### src/rtl/uart_tx_param.sv
// Parametrised UART transmitter: start, DATA_BITS LSB-first, optional parity,
// 1 or 2 stop bits. Baud divider is derived from CLK_FREQ_HZ and BAUD_RATE.
//
// Ports:
//   clk      - system clock, all logic on posedge
//   rst      - asynchronous active-high reset
//   tx_data  - word to send, sampled only when accepted
//   tx_valid - producer has a word
//   tx_ready - block can accept (high only when idle)
//   tx_busy  - frame in progress (inverse of tx_ready)
//   tx_done  - one-cycle pulse after the final stop bit completes
//   tx       - serial line, idles high
module uart_tx_param #(
   parameter int CLK_FREQ_HZ = 20_000_000,
   parameter int BAUD_RATE   = 9600,
   parameter int DATA_BITS   = 8,
   parameter int PARITY_MODE = 0,
   parameter int STOP_BITS   = 1
) (
   input  logic                 clk,
   input  logic                 rst,
   input  logic [DATA_BITS-1:0] tx_data,
   input  logic                 tx_valid,
   output logic                 tx_ready,
   output logic                 tx_busy,
   output logic                 tx_done,
   output logic                 tx
);

   localparam int CLKS_PER_BIT =
      (CLK_FREQ_HZ + BAUD_RATE / 2) / BAUD_RATE;
   localparam int BW =
      (CLKS_PER_BIT > 2) ? $clog2(CLKS_PER_BIT) : 1;
   localparam int CW = 4;

   localparam logic [BW-1:0] BAUD_LAST = BW'(CLKS_PER_BIT - 1);
   localparam logic [CW-1:0] DATA_LAST = CW'(DATA_BITS - 1);
   localparam logic [CW-1:0] STOP_LAST = CW'(STOP_BITS - 1);

   if (CLKS_PER_BIT < 2) begin : g_bad_div
      $error("uart_tx_param: CLKS_PER_BIT must be >= 2");
   end
   if (DATA_BITS < 5 || DATA_BITS > 9) begin : g_bad_data
      $error("uart_tx_param: DATA_BITS must be 5..9");
   end
   if (PARITY_MODE < 0 || PARITY_MODE > 2) begin : g_bad_par
      $error("uart_tx_param: PARITY_MODE must be 0..2");
   end
   if (STOP_BITS != 1 && STOP_BITS != 2) begin : g_bad_stop
      $error("uart_tx_param: STOP_BITS must be 1 or 2");
   end

   typedef enum logic [2:0] {
      S_IDLE,
      S_START,
      S_DATA,
      S_PARITY,
      S_STOP
   } state_t;

   state_t               state_q, state_n;
   logic [BW-1:0]        baud_q, baud_n;
   logic [CW-1:0]        bit_q, bit_n;
   logic [DATA_BITS-1:0] shift_q, shift_n;
   logic                 par_q, par_n;
   logic                 done_q, done_n;

   logic bit_end;
   logic par_calc;

   assign bit_end  = (baud_q == BAUD_LAST);
   assign par_calc = ^tx_data;

   always_ff @(posedge clk or posedge rst) begin
      if (rst) begin
         state_q <= S_IDLE;
         baud_q  <= '0;
         bit_q   <= '0;
         shift_q <= '0;
         par_q   <= 1'b0;
         done_q  <= 1'b0;
      end else begin
         state_q <= state_n;
         baud_q  <= baud_n;
         bit_q   <= bit_n;
         shift_q <= shift_n;
         par_q   <= par_n;
         done_q  <= done_n;
      end
   end

   always_comb begin
      state_n = state_q;
      baud_n  = baud_q;
      bit_n   = bit_q;
      shift_n = shift_q;
      par_n   = par_q;
      done_n  = 1'b0;
      unique case (state_q)
         S_IDLE: begin
            baud_n = '0;
            bit_n  = '0;
            if (tx_valid) begin
               state_n = S_START;
               shift_n = tx_data;
               par_n   = (PARITY_MODE == 2) ? ~par_calc : par_calc;
            end
         end
         S_START: begin
            if (bit_end) begin
               state_n = S_DATA;
               baud_n  = '0;
               bit_n   = '0;
            end else begin
               baud_n = baud_q + 1'b1;
            end
         end
         S_DATA: begin
            if (bit_end) begin
               baud_n  = '0;
               shift_n = shift_q >> 1;
               if (bit_q == DATA_LAST) begin
                  bit_n   = '0;
                  state_n = (PARITY_MODE != 0) ? S_PARITY : S_STOP;
               end else begin
                  bit_n = bit_q + 1'b1;
               end
            end else begin
               baud_n = baud_q + 1'b1;
            end
         end
         S_PARITY: begin
            if (bit_end) begin
               state_n = S_STOP;
               baud_n  = '0;
               bit_n   = '0;
            end else begin
               baud_n = baud_q + 1'b1;
            end
         end
         S_STOP: begin
            if (bit_end) begin
               baud_n = '0;
               if (bit_q == STOP_LAST) begin
                  bit_n   = '0;
                  state_n = S_IDLE;
                  done_n  = 1'b1;
               end else begin
                  bit_n = bit_q + 1'b1;
               end
            end else begin
               baud_n = baud_q + 1'b1;
            end
         end
         default: begin
            state_n = S_IDLE;
            baud_n  = '0;
            bit_n   = '0;
         end
      endcase
   end

   // Line level decoded from registered state, so an async reset
   // forces it high at once.
   always_comb begin
      tx = 1'b1;
      unique case (state_q)
         S_START:  tx = 1'b0;
         S_DATA:   tx = shift_q[0];
         S_PARITY: tx = par_q;
         default:  tx = 1'b1;
      endcase
   end

   assign tx_ready = (state_q == S_IDLE);
   assign tx_busy  = ~tx_ready;
   assign tx_done  = done_q;

endmodule

### config.mk
export PLATFORM = ihp-sg13g2
export DESIGN_NAME = uart_tx_param
export DESIGN_NICKNAME = d
export VERILOG_FILES = /design/src/rtl/uart_tx_param.sv
export SDC_FILE = /design/constraint.sdc
export NUM_CORES = 1
export LEC_CHECK = 0
export BUFFER_PORTS_ARGS = -buffer_cell sg13g2_buf_2
export CORE_UTILIZATION = 40
export CTS_BUF_LIST = sg13g2_buf_4
export DETAILED_ROUTE_END_ITERATION = 8
export GPL_TIMING_DRIVEN = 1
export PLACE_DENSITY_LB_ADDON = 0.25
export SYNTH_ARGS = -nofsm -noshare
export SYNTH_HDL_FRONTEND = slang
export SYNTH_SLANG_ARGS = --single-unit
export TNS_END_PERCENT = 20
### constraint.sdc
create_clock -name clk -period 1.5 [get_ports clk]
set_clock_uncertainty 0.2 [all_clocks]
set_input_delay 0.15 -clock clk [delete_from_list [all_inputs] [get_ports clk]]
set_output_delay 0.15 -clock clk [all_outputs]
set_load 0.05 [all_outputs]
### Word level (Yosys, flattened, before mapping)

Cells that the tools add are included.

| word-level totals | value |
|---|---|
| register bits after elaboration | 29 |
| output and inout bits | 4 |
| input port bits | 11 |
| logic and storage cells | 56 |

| cells by class | value |
|---|---|
| reduce and logical (&&, ||, !) cells | 10 |
| bitwise operators | 1 |
| $add $sub $neg | 2 |
| muxes and demuxes | 23 |
| equality and inequality tests | 14 |

Operators by type and width:

| cell | number |
|---|---|
| 2-to-1 mux 12 bit | 2 |
| 2-to-1 mux 3 bit | 7 |
| 2-to-1 mux 4 bit | 5 |
| 2-to-1 mux 8 bit | 2 |
| one-hot mux 8 bit (2 select lines) | 1 |
| one-hot mux 3 bit (5 select lines) | 1 |
| != test 2 bit (second input constant) | 7 |
| adder 12 x 1 -> 12 bit (second input constant) | 1 |
| equality test 12 bit (second input constant) | 1 |
| one-hot mux 4 bit (3 select lines) | 1 |
| parity 8 bit | 1 |
| AND reduction 7 bit | 1 |
| equality test 3 x 2 -> 1 bit (second input constant) | 2 |
| AND reduction 3 bit | 2 |
| adder 4 x 1 -> 4 bit (second input constant) | 1 |
| equality test 4 x 3 -> 1 bit (second input constant) | 1 |
| zero test 4 bit | 1 |
| OR reduction 4 bit | 1 |
| equality test 3 x 1 -> 1 bit (second input constant) | 1 |
| equality test 3 bit (second input constant) | 1 |
| zero test 3 bit | 1 |
| 2-to-1 mux 1 bit | 3 |
| one-hot mux 1 bit (3 select lines) | 1 |
| != test 2 x 1 -> 1 bit (second input constant) | 1 |
| other kinds (4) | 4 |

### Depth between registers and ports, before layout

Gate-level depths: netlist of the first run.

| logic depth | value |
|---|---|
| depth in word-level cells | 4 |
| mapped depth | 7 |
| depth with buffers taken out | 5 |

### Worst setup path before layout of the first run

Ideal clock, no wire load.

| timing path | value |
|---|---|
| path kind | reg-to-reg |
| start point | register state_q[2] |
| end point | register shift_q[0] |
| data required time | 1.182 ns |
| clock period less this slack | 1.655 ns |
| library setup time | 0.118 ns |
| buffers on the path | 1 |
| data arrival time | 1.337 ns |
| slack | -0.155 ns |
| stages on the path, launching flop included | 6 |
| cells stage by stage | dfrbpq_1 -> buf_2 -> nor3_1 -> and2_1 -> a21oi_2 -> mux2_1 |

| between the ends | value |
|---|---|
| word-level cells in the longest chain between the ends | 3 |
| elaborated cells on any way between the ends | 7 |
| classes of those cells | eq/ne: 3; mux: 1; reduce/logical: 3 |

Ends and longest elaborated chain:

| what | RTL line | text |
|---|---|---|
| start: declaration | 61 | `state_t state_q, state_n;` |
| start signal: assignment | 83 | `state_q <= state_n;` |
| zero test 3 bit (*) | - |  |
| net tx_ready | 24 | `output logic tx_ready,` |
| != test 2 bit (no source line) or nonzero test 2 bit (tied branches) | - |  |
| AND reduction 3 bit (no source line) | - |  |
| end signal: assignment | 86 | `shift_q <= shift_n;` |
| end: declaration | 64 | `logic [DATA_BITS-1:0] shift_q, shift_n;` |

The timed path passes the listed nets; every way through them passes the cells marked *.
A chain may end at the register's enable or synchronous reset.

### Final worst setup path of the first run

| timing path | value |
|---|---|
| start point | register baud_q[3] |
| end point | register shift_q[1] |

| between the ends | value |
|---|---|
| word-level cells in the longest chain between the ends | 3 |

Ends and longest elaborated chain:

| what | RTL line | text |
|---|---|---|
| start: declaration | 62 | `logic [BW-1:0] baud_q, baud_n;` |
| start signal: assignment | 84 | `baud_q <= baud_n;` |
| equality test 12 bit | 71 | `assign bit_end = (baud_q == BAUD_LAST);` |
| != test 2 bit (no source line) | - |  |
| AND reduction 3 bit (no source line) | - |  |

Every way passes these cells.

==> results of run 1 <==
[state kept, by name (all words and copies together) (netlist names)]
name     flops
baud_q      12
shift_q      8
bit_q        4
state_q      3
par_q        1
tx_done      1
[logic make-up after synthesis]
kind of cell	synth area share, %
AND/OR/NAND/NOR	21.8
flip-flops	50.3
XOR/XNOR	9.77
multiplexers	9.64
AO/OA/AOI/OAI	5.46
buffers and inverters	3.02
[what timing repair did]
| action | in CTS | in global routing |
|---|---|---|
| endpoints found under the hold margin | 1 | 0 |
| setup endpoints to repair | 0 | 0 |
| hold buffers | 1 | 0 |
[worst paths after layout]
path                                   startpoint                      to  slack [ns]
setup / recovery              baud_q[3]$_DFF_PP0_  shift_q[1]$_DFFE_PP0P_        0.11
setup reg to reg              baud_q[3]$_DFF_PP0_  shift_q[1]$_DFFE_PP0P_        0.11
min in group asynchronous                     rst  shift_q[4]$_DFFE_PP0P_        0.06
hold / removal                         tx_data[6]  shift_q[6]$_DFFE_PP0P_        0.03
hold reg to reg            shift_q[7]$_DFFE_PP0P_  shift_q[7]$_DFFE_PP0P_        0.11
max in group asynchronous                     rst  state_q[2]$_DFFE_PP0P_        0.74
[power by group through the flow]
stage	sequential (mW)	clock [mW]	combinational, mW
after global routing	1.36	0.454	0.470
final	1.35	0.403	0.429
after detailed placement	1.36	0	0.432
after floorplan	1.32	0	0.367
after global placement	1.36	0	0.419
after CTS	1.35	0.412	0.432
[cell type report]
type                            count  area (um2)
Fill cell                         385        3470
Timing Repair Buffer               27         230
Inverter                            7        38.1
Multi-Input combinational cell    114        1320
Clock buffer                        9         131
Sequential cell                    29        1420
Clock inverter                      3        16.3
[critical path, cell delays in order, from the launching register on]
cell,delay (ns)
dfrbpq_1,0.20
nor4_2,0.17
nand4_1,0.20
nor2_2,0.15
a21oi_2,0.19
mux2_1,0.17
[synthesized netlist by cell type (5+ instances only)]
cell      count
nor2_1       14
nand3_1       6
and2_1        7
nand4_1       5
dfrbpq_1     29
xor2_1        6
xnor2_1      13
nand2_1      11
nor2b_1       6
mux2_1       15
inv_1         7
[stage by stage]
step | std cells | total power, mW
finish | 189 | 2.18
CTS | 189 | 2.19
global placement | 176 | 1.78
detailed placement | 176 | 1.79
global route | 189 | 2.28
floorplan | 153 | 1.69
[metal layers]
layer	track usage (%)	wire (um)
Metal5	0	0
Metal4	0	91
Metal3	6.91	1810
Metal2	11.9	2230
[layout by cell type, fill, tap and decap left out, drive strengths merged]
cell and instances:
and3 1, inv 10, nand3 6, nor4 4, xor2 6, o21ai 4
or4 1, a21oi 5, nand4 5, and4 1, nand2b 2, dlygate4sd3 1
and2 7, dfrbpq 29, or2 2, a21o 4, mux2 15, nand2 11
buf 35, xnor2 13, a22oi 1, nor2b 6, nor2 17, nand3b 1
nor3 2
==> metrics.cfg, run 1 <==
[run_status]
status=finished clean

[detailed_routing]
antenna_left=0
drt_iter0_drc=49
drt-pass1-iter-count=4
dr_total_vias=1107
avgRoutedWirePerCell_um=21.9
finalWirelength_um=4140
drc_errors=0
drt-vias-per-instance=5.86

[logic_synthesis]
synth_area_per_cell_um2=18.5
synthCells=153
syn_nets=164
synthFlopType=dfrbpq_1
yosys-top-cells-area=dfrbpq_1 (50%), mux2_1 (9.6%), xnor2_1 (6.7%)
yosysTopAreaCell=dfrbpq_1
ys_warn_count=1
syn_area_um2=2820
yosysSeqAreaShare_pct=50.3
synth_seq_cells=29
synth_cell_types=29
synth_top_area_share_pct=50.3

[floorplanning]
die_h_um=119
initial_utilization_pct=42.6
rows=21
ios=15
die_w_um=119
core_area_um2=6630
dieArea_um2=14200
nWellTaps=0

[sta]
rsz0062_at_grt=no
setup_tns_ns=0
timing_hold_violations_final=0
worst_pin_slew_ns=0.225
holdWs_ns=0.0338
drv_fanout=0
relSlewSlack_pct=91.0
min_period_ns=1.39
maxSlewViolCount=0
fmax_ghz=0.718
fin_crit_sh_pct=92.9
setup_ws_ns=0.107
finalSetupViolations=0

[global_route]
grtUsageTotal_pct=4.54
grt_overflow_total=0
grt_pass1_vias=1164
grt_pass1_wl_um=6900
grt_antenna_before_repair=0
grt_start_max_net_pins=9

[cts]
cts_root_buf=buf_4
clk_path_buf_depth=2
cts_tree=built
path_clk_slew_ns=0.04
htreeDepth=3
cts.sinks=29
clkLatencyLatePin_ns=0.21
cts_setup_buffers=0
cts_resized=0
cts_inserted_buffers=9

[worst_setup_path]
cp-start-kind=flip-flop
crit_path_end_kind=flip-flop
arrival_ns=1.29
r2r_cells=5
critPathKind=flip-flop to flip-flop
critical_path.max_fanout=8
cp.required_ns=1.40

[layout]
layout-drive-gt1-share_pct=16.4
syn_to_final_growth_pct=12.0
post-route-util_pct=47.7
fin_area_um2=3160
antennaDiodeCount=0
final_nets=199

[power_and_ir_drop]
switching_share_pct=22.8
p_int_mw=1.68
p_clk_share_pct=18.5
p_switching_uw=496
seqPwrFrac_pct=61.8
leakagePower_nw=232
power_density_nw_per_um2=689
comb_power_share_pct=19.7
vdd_drop_max_mv=5.51

[placed_design]
pre_cts_ws_ns=0.115
place_congestion=0.509
place_area_um2=3000
io_buffer_count=14
hpwlAfterDp_um=3200

[run]
max_cap_viol_count=0

[worst_hold_path]
min_path_cells=3
hold_class=input pin to flip-flop

(Power assumes the default switching activity.)
==> run 2: changes to the inputs <==
--- a/config.mk
+++ b/config.mk
@@ -9,8 +9,10 @@
 export CORE_UTILIZATION = 40
 export CTS_BUF_LIST = sg13g2_buf_4
 export DETAILED_ROUTE_END_ITERATION = 8
+export GPL_ROUTABILITY_DRIVEN = 0
 export GPL_TIMING_DRIVEN = 1
 export PLACE_DENSITY_LB_ADDON = 0.25
+export REMOVE_ABC_BUFFERS = 1
 export SYNTH_ARGS = -nofsm -noshare
 export SYNTH_HDL_FRONTEND = slang
 export SYNTH_SLANG_ARGS = --single-unit
==> metrics.cfg, run 2 (synthesis gave the netlist of run 1 again) <==
[run_status]
status=finished clean

[worst_setup_path]
critPathKind=flip-flop to output pin
cp.required_ns=1.15  ; -0.25 ns
arrival_ns=1.04  ; -0.25 ns
critical_path.max_fanout=7  ; -1
path_common_cell=buf_1
critPathTopFamily=buffers and inverters
r2r-end=baud_q[11]$_DFF_PP0_
path_cells=buf_1 > nor3_1 > buf_1 > inv_1 > buf_2
reg2reg_from=baud_q[1]$_DFF_PP0_
slowest_delay_ns=0.23  ; +0.03 ns
crit_path_end_kind=output pin
r2r_cells=5  ; unchanged
slowest_stage=dfrbpq_1
cp-start-kind=flip-flop
critPathBufInv=4  ; +4
rrSetupSlack_ns=0.12  ; about the same

[layout]
final_nets=202  ; +1.5%
largest_reg_flops=12  ; unchanged
antennaDiodeCount=0  ; unchanged
layout_commonest_cell=dfrbpq_1
regMostFlops=baud_q
multi_input_area_um2=1320  ; -0.55%
fillers=388  ; +0.78%
most-common-layout-cells=dfrbpq_1 (29), mux2_1 (15), nor2_1 (14), buf_2 (14), buf_1 (14)
fin_area_um2=3190  ; +0.98%
seq_area_um2=1420  ; unchanged
syn_to_final_growth_pct=13.0
layout-drive-gt1-share_pct=16.1  ; -0.26 points
reg_top3=baud_q x12, shift_q x8, bit_q x4

[sta]
min_period_ns=1.39  ; +0.000317 ns
relSlewSlack_pct=90.5  ; -0.54 points
rsz0062_at_grt=no
drv_fanout=0  ; unchanged
holdWs_ns=0.0308  ; -0.00297 ns
fin_crit_sh_pct=92.9  ; about the same
timing_hold_violations_final=0  ; unchanged
worst_pin_slew_ns=0.239  ; +0.0136 ns
finalSetupViolations=0  ; unchanged
fmax_ghz=0.718  ; about the same
maxSlewViolCount=0  ; unchanged

[floorplanning]
nWellTaps=0  ; unchanged
rows=21  ; unchanged
die_h_um=119  ; unchanged
ios=15  ; unchanged
dieArea_um2=14200  ; unchanged
die_w_um=119  ; unchanged
initial_utilization_pct=42.6  ; unchanged
core_area_um2=6630  ; unchanged

[placed_design]
io_buffer_count=14  ; unchanged
hpwlAfterDp_um=3250  ; +1.5%
place_area_um2=3000  ; +0.24%

[detailed_routing]
dr_total_vias=1116  ; +0.81%
drt_iter0_drc=21  ; -57%
antenna_left=0  ; unchanged
drt-vias-per-instance=5.81  ; -0.76%
drc_errors=0  ; unchanged
metal2_length_um=2190  ; -1.7%
wl_metal4_um=50  ; -45%
drt-pass1-iter-count=3  ; -1
finalWirelength_um=4240  ; +2.4%
avgRoutedWirePerCell_um=22.1  ; +0.84%
metal3WireLength_um=1990  ; +9.9%

[cts]
clk_path_buf_depth=2  ; unchanged
cts_inserted_buffers=9  ; unchanged
clkLatencyLatePin_ns=0.22  ; about the same
htreeDepth=3  ; unchanged
path_clk_slew_ns=0.04  ; about the same
cts.sinks=29  ; unchanged
cts_resized=0  ; unchanged
cts_root_buf=buf_4
cts_tree=built

[global_route]
grt_start_max_net_pins=9  ; unchanged
grt_overflow_total=0  ; unchanged
grt_pass1_wl_um=7090  ; +2.7%
grt_pass1_vias=1236  ; +6.2%
grt_antenna_before_repair=0  ; unchanged
grtUsageTotal_pct=4.59  ; +0.051 points

[worst_hold_path]
min_to=shift_q[5]$_DFFE_PP0P_
min_path_cells=3  ; unchanged
hp-start=tx_data[5]
hold_class=input pin to flip-flop

[power_and_ir_drop]
power_mw=2.20  ; +1.2%
leakagePower_nw=230  ; -1.0%
vdd_drop_max_mv=6.44  ; +17%
power_density_nw_per_um2=690  ; +0.26%

[run]
max_cap_viol_count=0  ; unchanged

==> run 2: worst min-delay path, cell delays in order <==
cell	delay, ns
buf_2	0.06
mux2_1	0.09
mux2_1	0.09
==> run 2: power breakdown <==
| part | total [mW] | internal [mW] | switching (mW) |
|---|---|---|---|
| Combinational | 0.458 | 0.211 | 0.247 |
| Sequential | 1.33 | 1.26 | 0.0683 |
| Clock | 0.413 | 0.225 | 0.188 |
| Total | 2.20 | 1.70 | 0.503 |
==> run 2: cell type report <==
class / instances / area share [%]
clock buffers: 9 / 4.09
clock inverters: 3 / 0.512
inverters: 7 / 1.19
multi-input cells: 114 / 41.3
flip-flops and latches: 29 / 44.5
repair buffers: 30 / 8.41
==> run 2: worst max path at each step <==
stage | start | endpoint | slack, ns | depth (start not counted)
2_1_floorplan | state_q[0]$_DFFE_PP0P_ | shift_q[0]$_DFFE_PP0P_ | -0.14 | 4
3_3_place_gp | baud_q[3]$_DFF_PP0_ | shift_q[1]$_DFFE_PP0P_ | 0.14 | 5
3_5_place_dp | baud_q[3]$_DFF_PP0_ | shift_q[6]$_DFFE_PP0P_ | 0.09 | 5
4_1_cts | baud_q[3]$_DFF_PP0_ | shift_q[1]$_DFFE_PP0P_ | 0.08 | 5
5_1_grt | baud_q[1]$_DFF_PP0_ | baud_q[11]$_DFF_PP0_ | 0.0002 | 5
6_report | state_q[1]$_DFFE_PP0P_ | tx_busy | 0.11 | 5
==> run 2: metal layers <==
metal   global-route usage, %  up-vias  part of all wire (%)
Metal5                      0        -                     0
Metal1                      -      620                     -
Metal4                      0        0                   1.2
Metal3                   7.73       14                    47
Metal2                   11.0      482                    52
==> run 2: through the flow <==
step / setup slack, ns / std cells / util [%] / TNS, ns
after floorplan: -0.141 / 150 / - / -1.17
after global placement: 0.135 / 178 / 45.3 / 0
after detailed placement: 0.0945 / 178 / 45.3 / 0
after CTS: 0.0781 / 191 / 47.8 / 0
after global routing: 0.000195 / 192 / 48.1 / 0
final: 0.107 / 192 / 48.1 / 0
==> run 2: repair_timing <==
item	4_1_cts	5_1_grt
setup buffers	0	1
endpoints found under the hold margin	1	0
hold buffers	1	0
endpoints found under the setup margin	0	5
==> run 3: changes to the inputs <==
--- a/config.mk
+++ b/config.mk
@@ -6,6 +6,7 @@
 export NUM_CORES = 1
 export LEC_CHECK = 0
 export BUFFER_PORTS_ARGS = -buffer_cell sg13g2_buf_2
+export CORE_MARGIN = 20
 export CORE_UTILIZATION = 40
 export CTS_BUF_LIST = sg13g2_buf_4
 export DETAILED_ROUTE_END_ITERATION = 8
@@ -13,6 +14,7 @@
 export GPL_TIMING_DRIVEN = 1
 export PLACE_DENSITY_LB_ADDON = 0.25
 export REMOVE_ABC_BUFFERS = 1
+export SETUP_SLACK_MARGIN = 0.4
 export SYNTH_ARGS = -nofsm -noshare
 export SYNTH_HDL_FRONTEND = slang
 export SYNTH_SLANG_ARGS = --single-unit
==> metrics.cfg, run 3 (synthesis gave the netlist of run 1 again) <==
[run_status]
status=finished clean

[power_and_ir_drop]
power_mw=2.24  ; +1.7%
comb_power_share_pct=22.0  ; +1.2 points
seqPwrFrac_pct=59.8  ; -0.7 points
power_density_nw_per_um2=676  ; -2.1%
p_int_mw=1.73  ; +1.7%
p_switching_uw=512  ; +1.8%
leakagePower_nw=222  ; -3.2%
switching_share_pct=22.9  ; about the same
p_clk_share_pct=18.2  ; -0.5 points
vdd_drop_max_mv=6.13  ; -4.8%

[detailed_routing]
drc_errors=0  ; unchanged
drt_iter0_drc=40  ; +90%
finalWirelength_um=4470  ; +5.4%
avgRoutedWirePerCell_um=21.9  ; -0.75%
dr_total_vias=1199  ; +7.4%
drt-vias-per-instance=5.88  ; +1.1%
antenna_left=0  ; unchanged
drt-pass1-iter-count=4  ; +1

[layout]
antennaDiodeCount=0  ; unchanged
layout-drive-gt1-share_pct=21.1  ; +4.9 points
final_nets=214  ; +5.9%
fin_area_um2=3320  ; +3.9%
reg_top3=baud_q x12, shift_q x8, bit_q x4
largest_reg_flops=12  ; unchanged
most-common-layout-cells=dfrbpq_1 (23), buf_1 (21), buf_2 (18)
post-route-util_pct=50.0  ; +1.9 points
layout_commonest_cell=dfrbpq_1
regMostFlops=baud_q
layout.cells.non_filler=204  ; +6.3%
syn_to_final_growth_pct=17.5

[floorplanning]
die_h_um=124  ; +4.2%
nWellTaps=0  ; unchanged
die_w_um=124  ; +4.2%
core_area_um2=6630  ; unchanged
rows=21  ; unchanged
dieArea_um2=15400  ; +8.6%
initial_utilization_pct=42.6  ; unchanged
ios=15  ; unchanged

[cts]
cts.sinks=29  ; unchanged
clk_path_buf_depth=2  ; unchanged
htreeDepth=3  ; unchanged
cts_root_buf=buf_4
clkLatencyLatePin_ns=0.22  ; about the same
path_clk_slew_ns=0.04  ; about the same
cts_inserted_buffers=9  ; unchanged
cts_tree=built

[run]
max_cap_viol_count=0  ; unchanged

[sta]
fmax_ghz=0.763  ; +6.3%
min_period_ns=1.31  ; -0.0829 ns
relSlewSlack_pct=91.5  ; +0.98 points
setup_tns_ns=0  ; unchanged
setup_ws_ns=0.190  ; +0.0829 ns
holdWs_ns=0.0324  ; +0.00158 ns
timing_hold_violations_final=0  ; unchanged
worst_pin_slew_ns=0.214  ; -0.0245 ns
finalSetupViolations=0  ; unchanged
maxSlewViolCount=0  ; unchanged
fin_crit_sh_pct=87.4  ; -5.5 points
drv_fanout=0  ; unchanged
rsz0062_at_grt=yes

[global_route]
gr-usage-metal4_pct=0  ; unchanged
grt_pass1_wl_um=7180  ; +1.2%
grt_overflow_total=0  ; unchanged
grt_antenna_before_repair=0  ; unchanged
grt_start_max_net_pins=9  ; unchanged
grtUsagemetal3_pct=6.69  ; -1.0 points
grtUsageTotal_pct=4.21  ; -0.38 points
grt_pass1_vias=1230  ; -0.49%
grt_busiest_layer=Metal2
metal2_usage_pct=10.6  ; -0.37 points

[placed_design]
io_buffer_count=14  ; unchanged
hpwlAfterDp_um=3320  ; +2.2%
place_area_um2=3000  ; -0.24%
pre_cts_ws_ns=0.102  ; +0.00725 ns
placed_cells=177  ; -0.56%

[worst_hold_path]
hp-start=tx_data[1]
hold_class=input pin to flip-flop

[worst_setup_path]
reg2reg_from=baud_q[3]$_DFF_PP0_
crit_path_end_kind=flip-flop
startpoint=baud_q[3]$_DFF_PP0_
critPathKind=flip-flop to flip-flop
cp.required_ns=1.40  ; +0.25 ns
arrival_ns=1.21  ; +0.17 ns
critical_path.max_fanout=8  ; +1
cp-start-kind=flip-flop

[run 3: changes by cell type in the layout (fill, tap and decap cells not counted), moves of 4 or more]
cell and change:
dfrbpq_1 -6, buf_1 +7, buf_2 +4, dfrbpq_2 +6
[run 3: worst paths after layout]
check | end | cells past startpoint | slack (ns)
setup reg to reg | shift_q[2]$_DFFE_PP0P_ | 6 | 0.19
hold / removal | shift_q[1]$_DFFE_PP0P_ | 3 | 0.03
setup / recovery | shift_q[2]$_DFFE_PP0P_ | 6 | 0.19
min in group asynchronous | shift_q[5]$_DFFE_PP0P_ | 2 | 0.07
max in group asynchronous | baud_q[10]$_DFF_PP0_ | 3 | 0.75
hold reg to reg | shift_q[7]$_DFFE_PP0P_ | 1 | 0.11
[run 3: layer usage]
layer | wire, um | vias up
Metal2 | 2360 | 524
Metal3 | 1960 | 29
Metal4 | 151 | 2
Metal1 | - | 644
Metal5 | 2 | -
[run 3: cell type report]
| type | instances | area (um2) |
|---|---|---|
| clock buffers | 9 | 131 |
| repair buffers | 42 | 379 |
| flip-flops and latches | 29 | 1430 |
| inverters | 7 | 38.1 |
| fillers | 390 | 3310 |
| clock inverters | 3 | 16.3 |
| multi-input cells | 114 | 1320 |
[run 3: power groups by stage]
stage                     Clock, mW  Sequential, mW  Combinational, mW
after global routing          0.457            1.35              0.534
after floorplan                   0            1.33              0.309
after CTS                     0.422            1.34              0.464
after detailed placement          0            1.35              0.439
final                         0.408            1.34              0.494
after global placement            0            1.35              0.426
[run 3: what timing repair did]
item	in CTS	in global routing
hold buffers	1	0
setup buffers	8	6
setup endpoints to repair	32	32
hold endpoints to repair	1	0
gates resized for setup	6	6
pin swaps	6	7
[run 3: worst max-delay path, stage by stage (launching register included)]
cell and delay, ns:
dfrbpq_2 0.20, nor4_2 0.16, nand4_1 0.17, nor2_2 0.14, a21oi_2 0.09, buf_8 0.10, mux2_1 0.13
